$ cat config.mk
export PLATFORM = ihp-sg13g2
export DESIGN_NAME = pulse_period_meter
export DESIGN_NICKNAME = d
export VERILOG_FILES = /design/src/rtl/pulse_meter_pkg.sv /design/src/rtl/pulse_meter_ch.sv /design/src/rtl/pulse_period_meter.sv
export SDC_FILE = /design/constraint.sdc
export NUM_CORES = 1
export LEC_CHECK = 0
export BUFFER_PORTS_ARGS = -buffer_cell sg13g2_buf_4
export CAP_MARGIN = 20
export CORE_MARGIN = 25
export CORE_UTILIZATION = 40
export CTS_CLUSTER_SIZE = 5
export DETAILED_ROUTE_END_ITERATION = 7
export GPL_TIMING_DRIVEN = 0
export SLEW_MARGIN = 20
export SYNTH_ARGS = -nofsm -noshare
export SYNTH_HDL_FRONTEND = slang
export SYNTH_SLANG_ARGS = --single-unit
$ cat constraint.sdc
create_clock -name RefClk -period 2.3 [get_ports RefClk]
set_input_delay 0 -clock RefClk [delete_from_list [all_inputs] [get_ports RefClk]]
set_output_delay 0 -clock RefClk [all_outputs]
set_load 0.05 [all_outputs]
$ cat src/rtl/pulse_meter_pkg.sv
// Shared types and constants for the multi-channel pulse/period meter.
package pulse_meter_pkg;

  typedef enum logic {
    IDLE  = 1'b0,
    COUNT = 1'b1
  } meter_state_e;

  localparam logic MODE_HIGH   = 1'b0;
  localparam logic MODE_PERIOD = 1'b1;

  localparam int DEF_CNT_W = 16;

endpackage

$ cat src/rtl/pulse_meter_ch.sv
// One measurement channel: edge detect, IDLE/COUNT FSM, saturating counter,
// result capture and valid/ack handshake with overrun tracking.
module pulse_meter_ch
  import pulse_meter_pkg::*;
#(
  parameter int CNT_W = DEF_CNT_W
) (
  input  logic             clk,
  input  logic             rst,
  input  logic             en,
  input  logic             mode,
  input  logic             mode_chg,
  input  logic             in_sig,
  input  logic             ack,
  output logic [CNT_W-1:0] duration,
  output logic             valid,
  output logic             ovf,
  output logic             overrun
);

  localparam logic [CNT_W-1:0] CNT_MAX = '1;

  meter_state_e     state_q, state_d;
  logic [CNT_W-1:0] cnt_q, cnt_d, cnt_inc;
  logic [CNT_W-1:0] dur_q, dur_d;
  logic             prev_q, prev_d;
  logic             valid_q, valid_d;
  logic             ovf_q, ovf_d;
  logic             overrun_q, overrun_d;
  logic             rise, fall, capture;

  // Edge detect and measurement FSM
  always_comb begin
    prev_d  = in_sig;
    rise    = ~prev_q & in_sig;
    fall    = prev_q & ~in_sig;
    cnt_inc = (cnt_q == CNT_MAX) ? cnt_q : cnt_q + 1'b1;
    state_d = state_q;
    cnt_d   = cnt_q;
    capture = 1'b0;
    if (!en || mode_chg) begin
      state_d = IDLE;
      cnt_d   = '0;
    end else begin
      case (state_q)
        IDLE: begin
          if (rise) begin
            state_d = COUNT;
            cnt_d   = CNT_W'(1);
          end
        end
        COUNT: begin
          if (mode == MODE_PERIOD) begin
            if (rise) begin
              capture = 1'b1;
              cnt_d   = CNT_W'(1);
            end else begin
              cnt_d = cnt_inc;
            end
          end else if (fall) begin
            capture = 1'b1;
            state_d = IDLE;
            cnt_d   = '0;
          end else if (in_sig) begin
            cnt_d = cnt_inc;
          end
        end
        default: begin
          state_d = IDLE;
          cnt_d   = '0;
        end
      endcase
    end
  end

  // Result register and handshake; a capture always wins over a plain ack
  always_comb begin
    dur_d     = dur_q;
    valid_d   = valid_q;
    ovf_d     = ovf_q;
    overrun_d = overrun_q;
    if (capture) begin
      dur_d   = cnt_q;
      valid_d = 1'b1;
      ovf_d   = (cnt_q == CNT_MAX);
      if (ack)          overrun_d = 1'b0;
      else if (valid_q) overrun_d = 1'b1;
    end else if (ack && valid_q) begin
      valid_d   = 1'b0;
      overrun_d = 1'b0;
    end
  end

  // History resets high so a level already high at reset is not a rise
  always_ff @(posedge clk) begin
    if (rst) begin
      prev_q    <= 1'b1;
      state_q   <= IDLE;
      cnt_q     <= '0;
      dur_q     <= '0;
      valid_q   <= 1'b0;
      ovf_q     <= 1'b0;
      overrun_q <= 1'b0;
    end else begin
      prev_q    <= prev_d;
      state_q   <= state_d;
      cnt_q     <= cnt_d;
      dur_q     <= dur_d;
      valid_q   <= valid_d;
      ovf_q     <= ovf_d;
      overrun_q <= overrun_d;
    end
  end

  assign duration = dur_q;
  assign valid    = valid_q;
  assign ovf      = ovf_q;
  assign overrun  = overrun_q;

endmodule

$ cat src/rtl/pulse_period_meter.sv
// Multi-channel high-time / period meter top. Optional input synchroniser
// enabled by defining SYNC_INPUT_EN (adds 2 RefClk cycles of latency).
module pulse_period_meter
  import pulse_meter_pkg::*;
#(
  parameter int CH    = 2,
  parameter int CNT_W = DEF_CNT_W
) (
  input  logic                RefClk,
  input  logic                rst,
  input  logic                en,
  input  logic                mode,
  input  logic [CH-1:0]       InFreq,
  input  logic [CH-1:0]       ack,
  output logic [CH*CNT_W-1:0] duration,
  output logic [CH-1:0]       valid,
  output logic [CH-1:0]       ovf,
  output logic [CH-1:0]       overrun
);

  logic          mode_q, mode_d;
  logic          mode_chg;
  logic [CH-1:0] in_s;

  always_comb begin
    mode_d   = mode;
    mode_chg = (mode != mode_q);
  end

  always_ff @(posedge RefClk) begin
    if (rst) mode_q <= MODE_HIGH;
    else     mode_q <= mode_d;
  end

`ifdef SYNC_INPUT_EN
  logic [CH-1:0] sync1_q, sync1_d;
  logic [CH-1:0] sync2_q, sync2_d;

  always_comb begin
    sync1_d = InFreq;
    sync2_d = sync1_q;
  end

  // Reset high to match the edge-detect history and avoid a false rise
  always_ff @(posedge RefClk) begin
    if (rst) begin
      sync1_q <= '1;
      sync2_q <= '1;
    end else begin
      sync1_q <= sync1_d;
      sync2_q <= sync2_d;
    end
  end

  assign in_s = sync2_q;
`else
  assign in_s = InFreq;
`endif

  for (genvar gi = 0; gi < CH; gi++) begin : g_ch
    pulse_meter_ch #(
      .CNT_W(CNT_W)
    ) u_ch (
      .clk      (RefClk),
      .rst      (rst),
      .en       (en),
      .mode     (mode),
      .mode_chg (mode_chg),
      .in_sig   (in_s[gi]),
      .ack      (ack[gi]),
      .duration (duration[gi*CNT_W +: CNT_W]),
      .valid    (valid[gi]),
      .ovf      (ovf[gi]),
      .overrun  (overrun[gi])
    );
  end

endmodule

==> metrics.md, run 1 <==
| Metric | Value |
|---|---|
| Pre-antenna DRT Iters | `4` |
| Internal Power | `2320 uW` |
| RSZ-0062 raised after global routing | `false` |
| Warnings from Yosys | `1` |
| Metal3 routed WL | `6950 um` |
| Area contributors post-synth | `dfrbpq_1 52%, a21oi_1 11%, nand2_1 8.5%` |
| WL/cell | `22.7 um` |
| Ys flop type | `dfrbpq_1` |
| Critical setup path kind | `reg -> reg` |
| Max-fanout violation count | `1` |
| Largest net degree at the start of global routing | `17` |
| Clk_skew | `0.00410 ns` |
| Ratio of cells with drive above 1 in the final layout | `11.5%` |
| Max-capacitance violation count | `0` |
| Postcts setup bufs | `0` |
| Antenna violations before repair | `0` |
| WL final | `14200 um` |
| Routability cong. | `0.519` |
| Synth top area share | `52.0%` |
| Max VDD drop | `3.67 mV` |
| CP Launch Type | `flop` |
| Die width | `183 um` |
| CTS sink count | `75` |
| GRT overflow | `0` |
| Worst EP arrival | `2.01 ns` |
| Clock Root Buffer | `buf_4` |
| Final min period | `1.80 ns` |
| CTS buffer count | `17` |
| Hold Vio Cnt, Final | `0` |
| Vias in the first global route | `3661` |
| Worst Path Max Fanout | `8` |
| Worst reg2reg endpoint | `g_ch[1].u_ch.cnt_q[8]$_SDFFE_PP0P_` |
| Final Cycle Share | `78.3%` |
| Via-per-instance ratio | `5.69` |
| R2r worst-path depth | `9` |
| # rows | `34` |
| Synth Instances | `456` |
| Final Util | `52.5%` |
| Fin. max-slew vios | `0` |
| WL Metal4 | `132 um` |
| Worst Max-Slew Pin Slew | `0.402 ns` |
| Psw | `413 uW` |
| PD cells | `306 mW/mm2` |
| Post-route ant nets | `0` |
| Diodes inserted | `0` |
| Later-pin clock latency in the skew report | `0.34 ns` |
| Synth-to-Final Area Change | `26.4%` |
| Outcome | `finished with violations` |
| Clk slew on worst S/H paths | `0.03 ns` |
| Hold Path Stages | `5` |
| Sequential Power Share | `64.6%` |
| Crit path required time | `2.51 ns` |
| LEAKAGE | `0.543 uW` |
| GR Util All Layers | `5.97%` |
| CTS tree | `built` |
| I/O Buffers | `44` |
| Final #Nets | `632` |
| R2R Setup Slk | `0.50 ns` |
| Clk pwr share | `32.5%` |
| Vias after detailed routing | `3566` |
| Min-Delay Path Class | `in -> reg` |
| Wl on Metal2 | `7160 um` |
| Core Footprint | `0.0170 mm2` |
| DRT iter0 DRCs | `241` |
| Max Freq | `556 MHz` |
| DP Wirelength | `11100 um` |
| Deepest clock path buffer count | `2` |
| Final setup violation count | `0` |
| Starting Density | `41.5%` |
| Pre-CTS WS | `0.498 ns` |
| Crit-path slowest cell | `nor3_2` |
| Distinct cells, synth | `29` |
| Resized cells post-CTS | `0` |
| Crit path largest cell delay | `0.31 ns` |
| Tapcells | `0` |
| # hold bufs at CTS | `5` |
| Setup TNS | `0 ns` |
| #FFs+latches synth | `75` |
| H-tree depth | `4` |
| Crit-path cells | `buf_2, buf_1, and4_1, nand4_1, buf_2, buf_1, nor3_2, nand2_1, a21oi_1` |
| CP Capture Type | `flop` |
| Mapped Area | `0.00707 mm2` |
| First-pass GRT wire length | `23000 um` |
| Ports | `46` |
| Failing checks | `fanout limit` |
| Worst rel slew slack | `84.0%` |
| Post-synthesis sequential area ratio | `52.0%` |
| Area leader, netlist | `dfrbpq_1` |
| Switching share of power | `15.1%` |
| Endpoint, Worst Hold | `g_ch[1].u_ch.duration[15]$_SDFFE_PP0P_` |
| Comb pwr share | `3.0%` |
| Die area | `0.0335 mm2` |
| Avg Cell Area, Syn | `15.5 um2` |
| Critical register-to-register path startpoint | `g_ch[1].u_ch.cnt_q[0]$_SDFFE_PP0P_` |
| Die Span Y | `183 um` |
| Drt drc | `0` |
| Most common cell in the synthesized netlist | `a21oi_1` |
| Hold_sp | `en` |
| Final worst slack | `0.500 ns` |
| Post-synth top cells | `85 x a21oi_1, 83 x nand2_1, 75 x dfrbpq_1` |
==> final cells by class <==
cell class	count	area, um2
plain buffers	32	249
clock buffers	17	392
clock inverters	5	27.2
fillers	997	8090
inverters	14	76.2
multi-input cells	334	3060
flip-flops and latches	75	3670
tie cells	75	544
repair buffers	75	909
==> cell usage in the layout (no fill, tap or decap) <==
cell,Yosys,layout
a21o_1,8,8
a21oi_1,85,85
a221oi_1,5,5
a22oi_1,5,5
and2_1,10,10
and3_1,3,3
and4_1,2,2
buf_1,26,52
buf_2,5,5
buf_4,1,46
buf_8,0,16
dfrbpq_1,75,75
dlygate4sd3_1,0,5
inv_1,14,19
mux2_1,2,2
nand2_1,83,83
nand2b_1,9,9
nand3_1,10,10
nand3b_1,2,2
nand4_1,9,9
nor2_1,12,12
nor2b_1,15,15
nor3_1,17,17
nor3_2,3,3
nor4_1,6,6
nor4_2,2,2
o21ai_1,37,37
or2_1,6,6
or4_1,1,1
tiehi,1,75
xnor2_1,2,2
==> logic make-up (layout without fill, tap and decap cells) <==
kind of cell / Yosys count / in the layout / share of synthesized area (%)
compound gates: 140 / 140 / 18.9
xor+xnor: 2 / 2 / 0.411
buf+inv: 46 / 143 / 4.60
flops: 75 / 75 / 52.0
mux: 2 / 2 / 0.513
other cells: 1 / 75 / 0.103
simple gates: 190 / 190 / 23.5
==> power by group through the flow <==
| stage | clock (uW) | sequential (uW) | combinational (uW) |
|---|---|---|---|
| global placement | 0 | 1790 | 67.7 |
| floorplan | 0 | 1780 | 47.5 |
| global route | 966 | 1770 | 91.0 |
| CTS | 904 | 1770 | 78.7 |
| detailed placement | 0 | 1790 | 73.3 |
| finish | 888 | 1770 | 81.2 |
==> flip-flops by register name, summed over array words and instances, names as in the netlist <==
name	count
g_ch.u_ch.cnt_q	32
g_ch.u_ch.duration	32
g_ch.u_ch.overrun	2
g_ch.u_ch.ovf	2
g_ch.u_ch.prev_q	2
g_ch.u_ch.state_q	2
g_ch.u_ch.valid	2
mode_q	1
==> stage by stage <==
step	cells	total power [uW]	cell area, um2	hold WS, ns
after floorplan	530	1830	7600	0.109
after CTS	627	2750	8930	0.00146
final	627	2740	8930	0.0127
after global placement	574	1850	8240	0.210
after global routing	627	2820	8930	0.0150
after detailed placement	600	1860	8430	0.209
==> how the worst max path moves through the flow <==
stage / cells after the start / end / slack [ns] / from
final: 9 / g_ch[1].u_ch.cnt_q[8]$_SDFFE_PP0P_ / 0.50 / g_ch[1].u_ch.cnt_q[0]$_SDFFE_PP0P_
after CTS: 9 / g_ch[1].u_ch.cnt_q[8]$_SDFFE_PP0P_ / 0.49 / g_ch[1].u_ch.cnt_q[0]$_SDFFE_PP0P_
after floorplan: 7 / g_ch[0].u_ch.cnt_q[10]$_SDFFE_PP0P_ / 1.03 / g_ch[0].u_ch.cnt_q[0]$_SDFFE_PP0P_
after global placement: 7 / g_ch[1].u_ch.cnt_q[3]$_SDFFE_PP0P_ / 0.75 / g_ch[1].u_ch.cnt_q[0]$_SDFFE_PP0P_
after global routing: 9 / g_ch[1].u_ch.cnt_q[3]$_SDFFE_PP0P_ / 0.34 / g_ch[1].u_ch.cnt_q[0]$_SDFFE_PP0P_
after detailed placement: 9 / g_ch[1].u_ch.cnt_q[8]$_SDFFE_PP0P_ / 0.50 / g_ch[1].u_ch.cnt_q[0]$_SDFFE_PP0P_
==> worst max-delay path: cells and delay by family, from the launching register on <==
kind            cells  cell delay, ns
buf+inv             4            0.48
simple gates        4            0.89
compound gates      1            0.11
flops               1            0.17
==> layer usage <==
metal / track usage (%) / share of wire (%) / vias up
Metal5: 0 / 0 / -
Metal4: 0.0802 / 0.93 / 0
Metal3: 10.3 / 49 / 45
Metal2: 13.9 / 50 / 1614
Metal1: - / - / 1907
(Power assumes the default switching activity.)
==> inputs of run 2 (changes only) <==
- clock period: 2.3 -> 1.53 ns (I/O delays scaled with it)
==> run 2 against run 1 <==
The run still ends with fanout limit unresolved; final cell count rose by 1.3%; first-iteration DRC count up 6.6%; clock power rose by 50%; largest power group unchanged.
==> metrics.md, run 2 (synthesis results as in run 1) <==
| Metric | Value |
|---|---|
| R2r worst-path depth | `8 (was 9)` |
| Vias after detailed routing | `3620 (was 3566)` |
| Hold_sp | `en (unchanged)` |
| Critical setup path kind | `reg -> reg (unchanged)` |
| Top routing layer used | `Metal5 (was Metal4)` |
| CTS sink count | `75 (unchanged)` |
| Crit path required time | `1.73 ns (was 2.51 ns)` |
| Antenna violations before repair | `0 (unchanged)` |
| Die Span Y | `183 um (unchanged)` |
| Ratio of cells with drive above 1 in the final layout | `15.0% (was 11.5%)` |
| DRT iter0 DRCs | `257 (was 241)` |
| Synth-to-Final Area Change | `28.4% (was 26.4%)` |
| Die width | `183 um (unchanged)` |
| Critical register-to-register path startpoint | `g_ch[0].u_ch.cnt_q[2]$_SDFFE_PP0P_ (was g_ch[1].u_ch.cnt_q[0]$_SDFFE_PP0P_)` |
| Max VDD drop | `7.47 mV (was 3.67 mV)` |
| DP Wirelength | `11100 um (unchanged)` |
| Clock Root Buffer | `buf_4 (unchanged)` |
| Worst rel slew slack | `85.2% (was 84.0%)` |
| CTS tree | `built (unchanged)` |
| R2R Setup Slk | `0.11 ns (was 0.50 ns)` |
| Max Freq | `705 MHz (was 556 MHz)` |
| Max-capacitance violation count | `0 (unchanged)` |
| Deepest clock path buffer count | `2 (unchanged)` |
| Clk slew on worst S/H paths | `0.03 ns (about the same)` |
| Via-per-instance ratio | `5.70 (was 5.69)` |
| WL final | `14300 um (was 14200 um)` |
| I/O Buffers | `44 (unchanged)` |
| Hold Vio Cnt, Final | `0 (unchanged)` |
| Final #Nets | `640 (was 632)` |
| Vias in the first global route | `3683 (was 3661)` |
| Bufs and invs on worst path | `3 (was 4)` |
| Worst Max-Slew Pin Slew | `0.371 ns (was 0.402 ns)` |
| Crit-path cells | `nand4_1, buf_1, nor4_2, buf_1, buf_1, nand2_1, o21ai_1, a221oi_1 (was buf_2, buf_1, and4_1, nand4_1, buf_2, buf_1, nor3_2, nand2_1, a21oi_1)` |
| Die area | `0.0335 mm2 (unchanged)` |
| Core Footprint | `0.0170 mm2 (unchanged)` |
| Max-fanout violation count | `1 (unchanged)` |
| PD cells | `453 mW/mm2 (was 306 mW/mm2)` |
| Crit-path slowest cell | `dfrbpq_1 (was nor3_2)` |
| WL/cell | `22.5 um (was 22.7 um)` |
| Final setup violation count | `0 (unchanged)` |
| Commonest non-fill, non-tap cells in the layout | `84 x a21oi_1, 81 x nand2_1, 75 x tiehi (was 85 x a21oi_1, 83 x nand2_1, 75 x dfrbpq_1, 75 x tiehi, 52 x buf_1)` |
| GR Util All Layers | `6.00% (was 5.97%)` |
| Outcome | `finished with violations (unchanged)` |
| Post-Layout Cell Count | `635 (was 627)` |
| Worst reg2reg endpoint | `g_ch[0].u_ch.cnt_q[12]$_SDFFE_PP0P_ (was g_ch[1].u_ch.cnt_q[8]$_SDFFE_PP0P_)` |
| First-pass GRT wire length | `23200 um (was 23000 um)` |
| Metal3 routed WL | `7000 um (was 6950 um)` |
| Placed insts | `600 (unchanged)` |
| Register area | `0.00368 mm2 (was 0.00367 mm2)` |
| Drt drc | `0 (unchanged)` |
| Hold Path Stages | `5 (unchanged)` |
| Post-route ant nets | `0 (unchanged)` |
| Tapcells | `0 (unchanged)` |
| RSZ-0062 raised after global routing | `false (unchanged)` |
| Ports | `46 (unchanged)` |
| Failing checks | `fanout limit (unchanged)` |
| Largest net degree at the start of global routing | `17 (unchanged)` |
| Most common cell after layout, fill and taps aside | `a21oi_1 (unchanged)` |
| Fin. max-slew vios | `0 (unchanged)` |
| # rows | `34 (unchanged)` |
| Filler cell count | `979 (was 997)` |
| Starting Density | `41.5% (unchanged)` |
| Worst EP arrival | `1.62 ns (was 2.01 ns)` |
| CP Launch Type | `flop (unchanged)` |
| Routability cong. | `0.519 (unchanged)` |
| Endpoint, Worst Hold | `g_ch[1].u_ch.duration[15]$_SDFFE_PP0P_ (unchanged)` |
| Clk_skew | `0.00344 ns (was 0.00410 ns)` |
| Crit path largest cell delay | `0.23 ns (was 0.31 ns)` |
| Pre-antenna DRT Iters | `5 (was 4)` |
| GRT overflow | `0 (unchanged)` |
| Later-pin clock latency in the skew report | `0.34 ns (about the same)` |
| Largest delay share family, worst path | `simple AND/OR/NAND/NOR gates (unchanged)` |
| Cell mode on critical path | `buf_1` |
| Final Util | `53.3% (was 52.5%)` |
| LEAKAGE | `0.539 uW (was 0.543 uW)` |
| CP Capture Type | `flop (unchanged)` |
| WL Metal4 | `398 um (was 132 um)` |
| H-tree depth | `4 (unchanged)` |
| CTS buffer count | `17 (unchanged)` |
| Wl on Metal2 | `6880 um (was 7160 um)` |
| Final min period | `1.42 ns (was 1.80 ns)` |
| Min-Delay Path Class | `in -> reg (unchanged)` |
| Worst Path Max Fanout | `6 (was 8)` |
| Multi-input gate area | `0.00308 mm2 (was 0.00306 mm2)` |
| Final Cycle Share | `92.8% (was 78.3%)` |
| Diodes inserted | `0 (unchanged)` |
-- run 2: area by class of cell --
type,instances,area share (%)
tie,75,6.00
sequential,75,40.5
timing repair buffer,83,11.3
clock buffer,17,4.32
inverter,14,0.840
buffer,32,2.76
multi-input combinational,334,33.9
clock inverter,5,0.300
-- run 2: how the worst max path moves through the flow --
stage / start / end / slack [ns] / cells after the start
after floorplan: g_ch[0].u_ch.cnt_q[0]$_SDFFE_PP0P_ / g_ch[0].u_ch.cnt_q[10]$_SDFFE_PP0P_ / 0.26 / 7
after global placement: g_ch[1].u_ch.cnt_q[0]$_SDFFE_PP0P_ / g_ch[1].u_ch.cnt_q[3]$_SDFFE_PP0P_ / -0.02 / 7
after detailed placement: g_ch[1].u_ch.cnt_q[0]$_SDFFE_PP0P_ / g_ch[1].u_ch.cnt_q[8]$_SDFFE_PP0P_ / -0.27 / 9
after CTS: g_ch[1].u_ch.state_q$_SDFF_PP0_ / g_ch[1].u_ch.cnt_q[14]$_SDFFE_PP0P_ / 0.01 / 10
after global routing: g_ch[1].u_ch.prev_q$_SDFF_PP1_ / g_ch[1].u_ch.duration[10]$_SDFFE_PP0P_ / 0.0003 / 8
final: g_ch[0].u_ch.cnt_q[2]$_SDFFE_PP0P_ / g_ch[0].u_ch.cnt_q[12]$_SDFFE_PP0P_ / 0.11 / 8
-- run 2: power by group --
part	switching, uW	internal (uW)	total (uW)
registers	4.09	2650	2660
clock network	530	797	1330
logic	80.5	42.9	123
-- run 2: repair_timing --
action                                  4_1_cts  5_1_grt
endpoints found under the hold margin        10        0
hold buffers                                  5        0
endpoints found under the setup margin       40       43
pin swaps                                     2        4
gates cloned                                  0        0
setup buffers                                 4        4
gates resized for setup                       9       17
-- run 2: per-layer routing --
layer / track usage [%] / vias up
Metal3: 10.3 / 91
Metal1: - / 1931
Metal4: 0.0802 / 4
Metal5: 0 / -
Metal2: 14.0 / 1594
-- run 2: metrics by stage --
step / hold slack [ns] / power [uW] / worst slack (ns) / area (um2) / TNS, ns
4_1_cts: 0.00204 / 4130 / 0.0128 / 8990 / 0
5_1_grt: 0.0143 / 4250 / 0.000315 / 9080 / 0
2_1_floorplan: 0.109 / 2750 / 0.260 / 7600 / 0
3_3_place_gp: 0.210 / 2790 / -0.0194 / 8240 / -0.0331
6_report: 0.0127 / 4110 / 0.111 / 9080 / 0
3_5_place_dp: 0.209 / 2790 / -0.272 / 8430 / -3.40
-- run 2: worst reg2reg max path, delay by kind of cell, from the launching register on --
family                 cells  stage delay (ns)
AOI/OAI and AO/OA          2             0.21
buffers and inverters      3             0.37
DFF                        1             0.23
and+or+nand+nor            3             0.47
==> inputs of run 3 (changes only) <==
- MAX_ROUTING_LAYER: unset -> Metal4
- clock period: 1.53 -> 1.4 ns (I/O delays scaled with it)
==> run 3 against run 2 <==
The run still ends with fanout limit unresolved; clock skew is 0.00068 ns higher; critical path type unchanged; critical path depth stayed put; largest cell class unchanged; sequential share of layout area is 1.2 points lower; non-clock buffer count is 23 higher; worst hold slack better by 0.0036 ns; first-iteration DRC count is 4.7% lower.
==> metrics.md, run 3 (synthesis results as in run 1) <==
| Metric | Value |
|---|---|
| Pre-antenna DRT Iters | `4 (was 5)` |
| DRT iter0 DRCs | `245 (was 257)` |
| GR Util All Layers | `8.42% (was 6.00%)` |
| Clock Root Buffer | `buf_4 (unchanged)` |
| Commonest non-fill, non-tap cells in the layout | `81 x nand2_1, 81 x a21oi_1, 75 x tiehi (was 84 x a21oi_1, 81 x nand2_1, 75 x tiehi)` |
| Later-pin clock latency in the skew report | `0.34 ns (about the same)` |
| Ports | `46 (unchanged)` |
| First-pass GRT wire length | `23500 um (was 23200 um)` |
| Multi-input gate area | `0.00310 mm2 (was 0.00308 mm2)` |
| Core Footprint | `0.0170 mm2 (unchanged)` |
| CP Capture Type | `flop (unchanged)` |
| Die width | `183 um (unchanged)` |
| Final min period | `1.33 ns (was 1.42 ns)` |
| Tapcells | `0 (unchanged)` |
| Die area | `0.0335 mm2 (unchanged)` |
| CTS buffer count | `17 (unchanged)` |
| Vias after detailed routing | `3731 (was 3620)` |
| CTS tree | `built (unchanged)` |
| Max-fanout violation count | `1 (unchanged)` |
| Crit path largest cell delay | `0.23 ns (about the same)` |
| Worst Max-Slew Pin Slew | `0.361 ns (was 0.371 ns)` |
| WL final | `14900 um (was 14300 um)` |
| Crit-path slowest cell | `dfrbpq_2 (was dfrbpq_1)` |
| Largest net degree at the start of global routing | `17 (unchanged)` |
| Worst EP arrival | `1.54 ns (was 1.62 ns)` |
| Max Freq | `750 MHz (was 705 MHz)` |
| H-tree depth | `4 (unchanged)` |
| Clk_skew | `0.00412 ns (was 0.00344 ns)` |
| Hold Vio Cnt, Final | `0 (unchanged)` |
| # rows | `34 (unchanged)` |
| Worst rel slew slack | `85.6% (was 85.2%)` |
| Starting Density | `41.5% (unchanged)` |
| Max-capacitance violation count | `0 (unchanged)` |
| Crit path required time | `1.61 ns (was 1.73 ns)` |
| Max VDD drop | `8.22 mV (was 7.47 mV)` |
| Drt drc | `0 (unchanged)` |
| CP Launch Type | `flop (unchanged)` |
| Final setup violation count | `0 (unchanged)` |
| Hold Slack | `0.0163 ns (was 0.0127 ns)` |
| Worst Path Max Fanout | `8 (was 6)` |
| Crit-path cells | `o21ai_1, a21o_1, buf_1, buf_1, buf_1, nor4_1, a21oi_1, a21oi_1 (was nand4_1, buf_1, nor4_2, buf_1, buf_1, nand2_1, o21ai_1, a221oi_1)` |
| Final #Nets | `663 (was 640)` |
| Bufs and invs on worst path | `3 (unchanged)` |
| Largest delay share family, worst path | `buffers and inverters (was simple AND/OR/NAND/NOR gates)` |
| Routability cong. | `0.642 (was 0.519)` |
| Ratio of cells with drive above 1 in the final layout | `17.0% (was 15.0%)` |
| Pre-CTS WS | `-0.402 ns (was -0.272 ns)` |
| Fin. max-slew vios | `0 (unchanged)` |
| Die Span Y | `183 um (unchanged)` |
| Failing checks | `fanout limit (unchanged)` |
| Filler cell count | `974 (was 979)` |
| Via-per-instance ratio | `5.67 (was 5.70)` |
| Final Cycle Share | `95.3% (was 92.8%)` |
| Clk slew on worst S/H paths | `0.03 ns (about the same)` |
| Cell mode on critical path | `buf_1 (unchanged)` |
| Final worst slack | `0.0665 ns (was 0.111 ns)` |
| GRT overflow | `0 (unchanged)` |
| Outcome | `finished with violations (unchanged)` |
| LEAKAGE | `0.524 uW (was 0.539 uW)` |
| Antenna violations before repair | `0 (unchanged)` |
| WL/cell | `22.6 um (was 22.5 um)` |
| Synth-to-Final Area Change | `32.5% (was 28.4%)` |
| PD cells | `480 mW/mm2 (was 453 mW/mm2)` |
| Post-DP Area | `0.00843 mm2 (unchanged)` |
| Register area | `0.00369 mm2 (was 0.00368 mm2)` |
| Post-route cell area | `0.00936 mm2 (was 0.00908 mm2)` |
| Vias in the first global route | `3738 (was 3683)` |
| RSZ-0062 raised after global routing | `true (was false)` |
| DP Wirelength | `11100 um (unchanged)` |
| Deepest clock path buffer count | `2 (unchanged)` |
| Diodes inserted | `0 (unchanged)` |
| I/O Buffers | `44 (unchanged)` |
| Min-Delay Path Class | `in -> reg (unchanged)` |
| Critical setup path kind | `reg -> reg (unchanged)` |
| Post-route ant nets | `0 (unchanged)` |
| CTS sink count | `75 (unchanged)` |
run 3: tightest hold or removal path: cells and delay by family:
kind            cells  cell delay, ns
compound gates      1            0.08
buf+inv             1            0.15
simple gates        1            0.09
run 3: through the flow:
stage / power (uW) / utilization, % / instances / TNS, ns
2_1_floorplan: 3010 / - / 530 / 0
3_3_place_gp: 3040 / 48.4 / 574 / -1.85
3_5_place_dp: 3050 / 49.5 / 600 / -9.25
4_1_cts: 4520 / 53.5 / 637 / 0
5_1_grt: 4640 / 55.0 / 658 / -0.0366
6_report: 4490 / 55.0 / 658 / 0
run 3: layer usage:
layer   routed length, um  GRT usage [%]  up-vias
Metal1                  -              -     1977
Metal4                516         0.0267        0
Metal2               7300           14.3     1657
Metal5                  0              -        -
Metal3               7060           10.3       97
run 3: area by class of cell:
cell class,count,share of cell area [%]
Inverter,14,0.814
Clock inverter,5,0.291
Multi-Input combinational cell,334,33.2
Buffer,29,2.42
Timing Repair Buffer,109,14.0
Tie cell,75,5.81
Clock buffer,17,4.19
Sequential cell,75,39.4
run 3: path summary, 6_finish.rpt:
path | from | end | slack, ns | depth (start not counted)
worst max-delay path | g_ch[0].u_ch.state_q$_SDFF_PP0_ | g_ch[0].u_ch.cnt_q[9]$_SDFFE_PP0P_ | 0.07 | 8
worst min-delay path | rst | g_ch[1].u_ch.overrun$_SDFFE_PP0P_ | 0.02 | 3
worst max register to register | g_ch[0].u_ch.state_q$_SDFF_PP0_ | g_ch[0].u_ch.cnt_q[9]$_SDFFE_PP0P_ | 0.07 | 8
worst min register to register | g_ch[0].u_ch.duration[10]$_SDFFE_PP0P_ | g_ch[0].u_ch.duration[10]$_SDFFE_PP0P_ | 0.30 | 2
run 3: report_power, final:
part	internal [uW]	switching [uW]
Clock	871	579
Sequential	2900	4.47
Combinational	49.2	90.9
run 3: timing repair:
| item | CTS | global route |
|---|---|---|
| cloned | 0 | 0 |
| setup endpoints to repair | 49 | 45 |
| resized for setup | 27 | 23 |
| endpoints found under the hold margin | 10 | 0 |
| setup buffers | 12 | 23 |
| pin swaps | 6 | 10 |
| hold buffers | 5 | 0 |
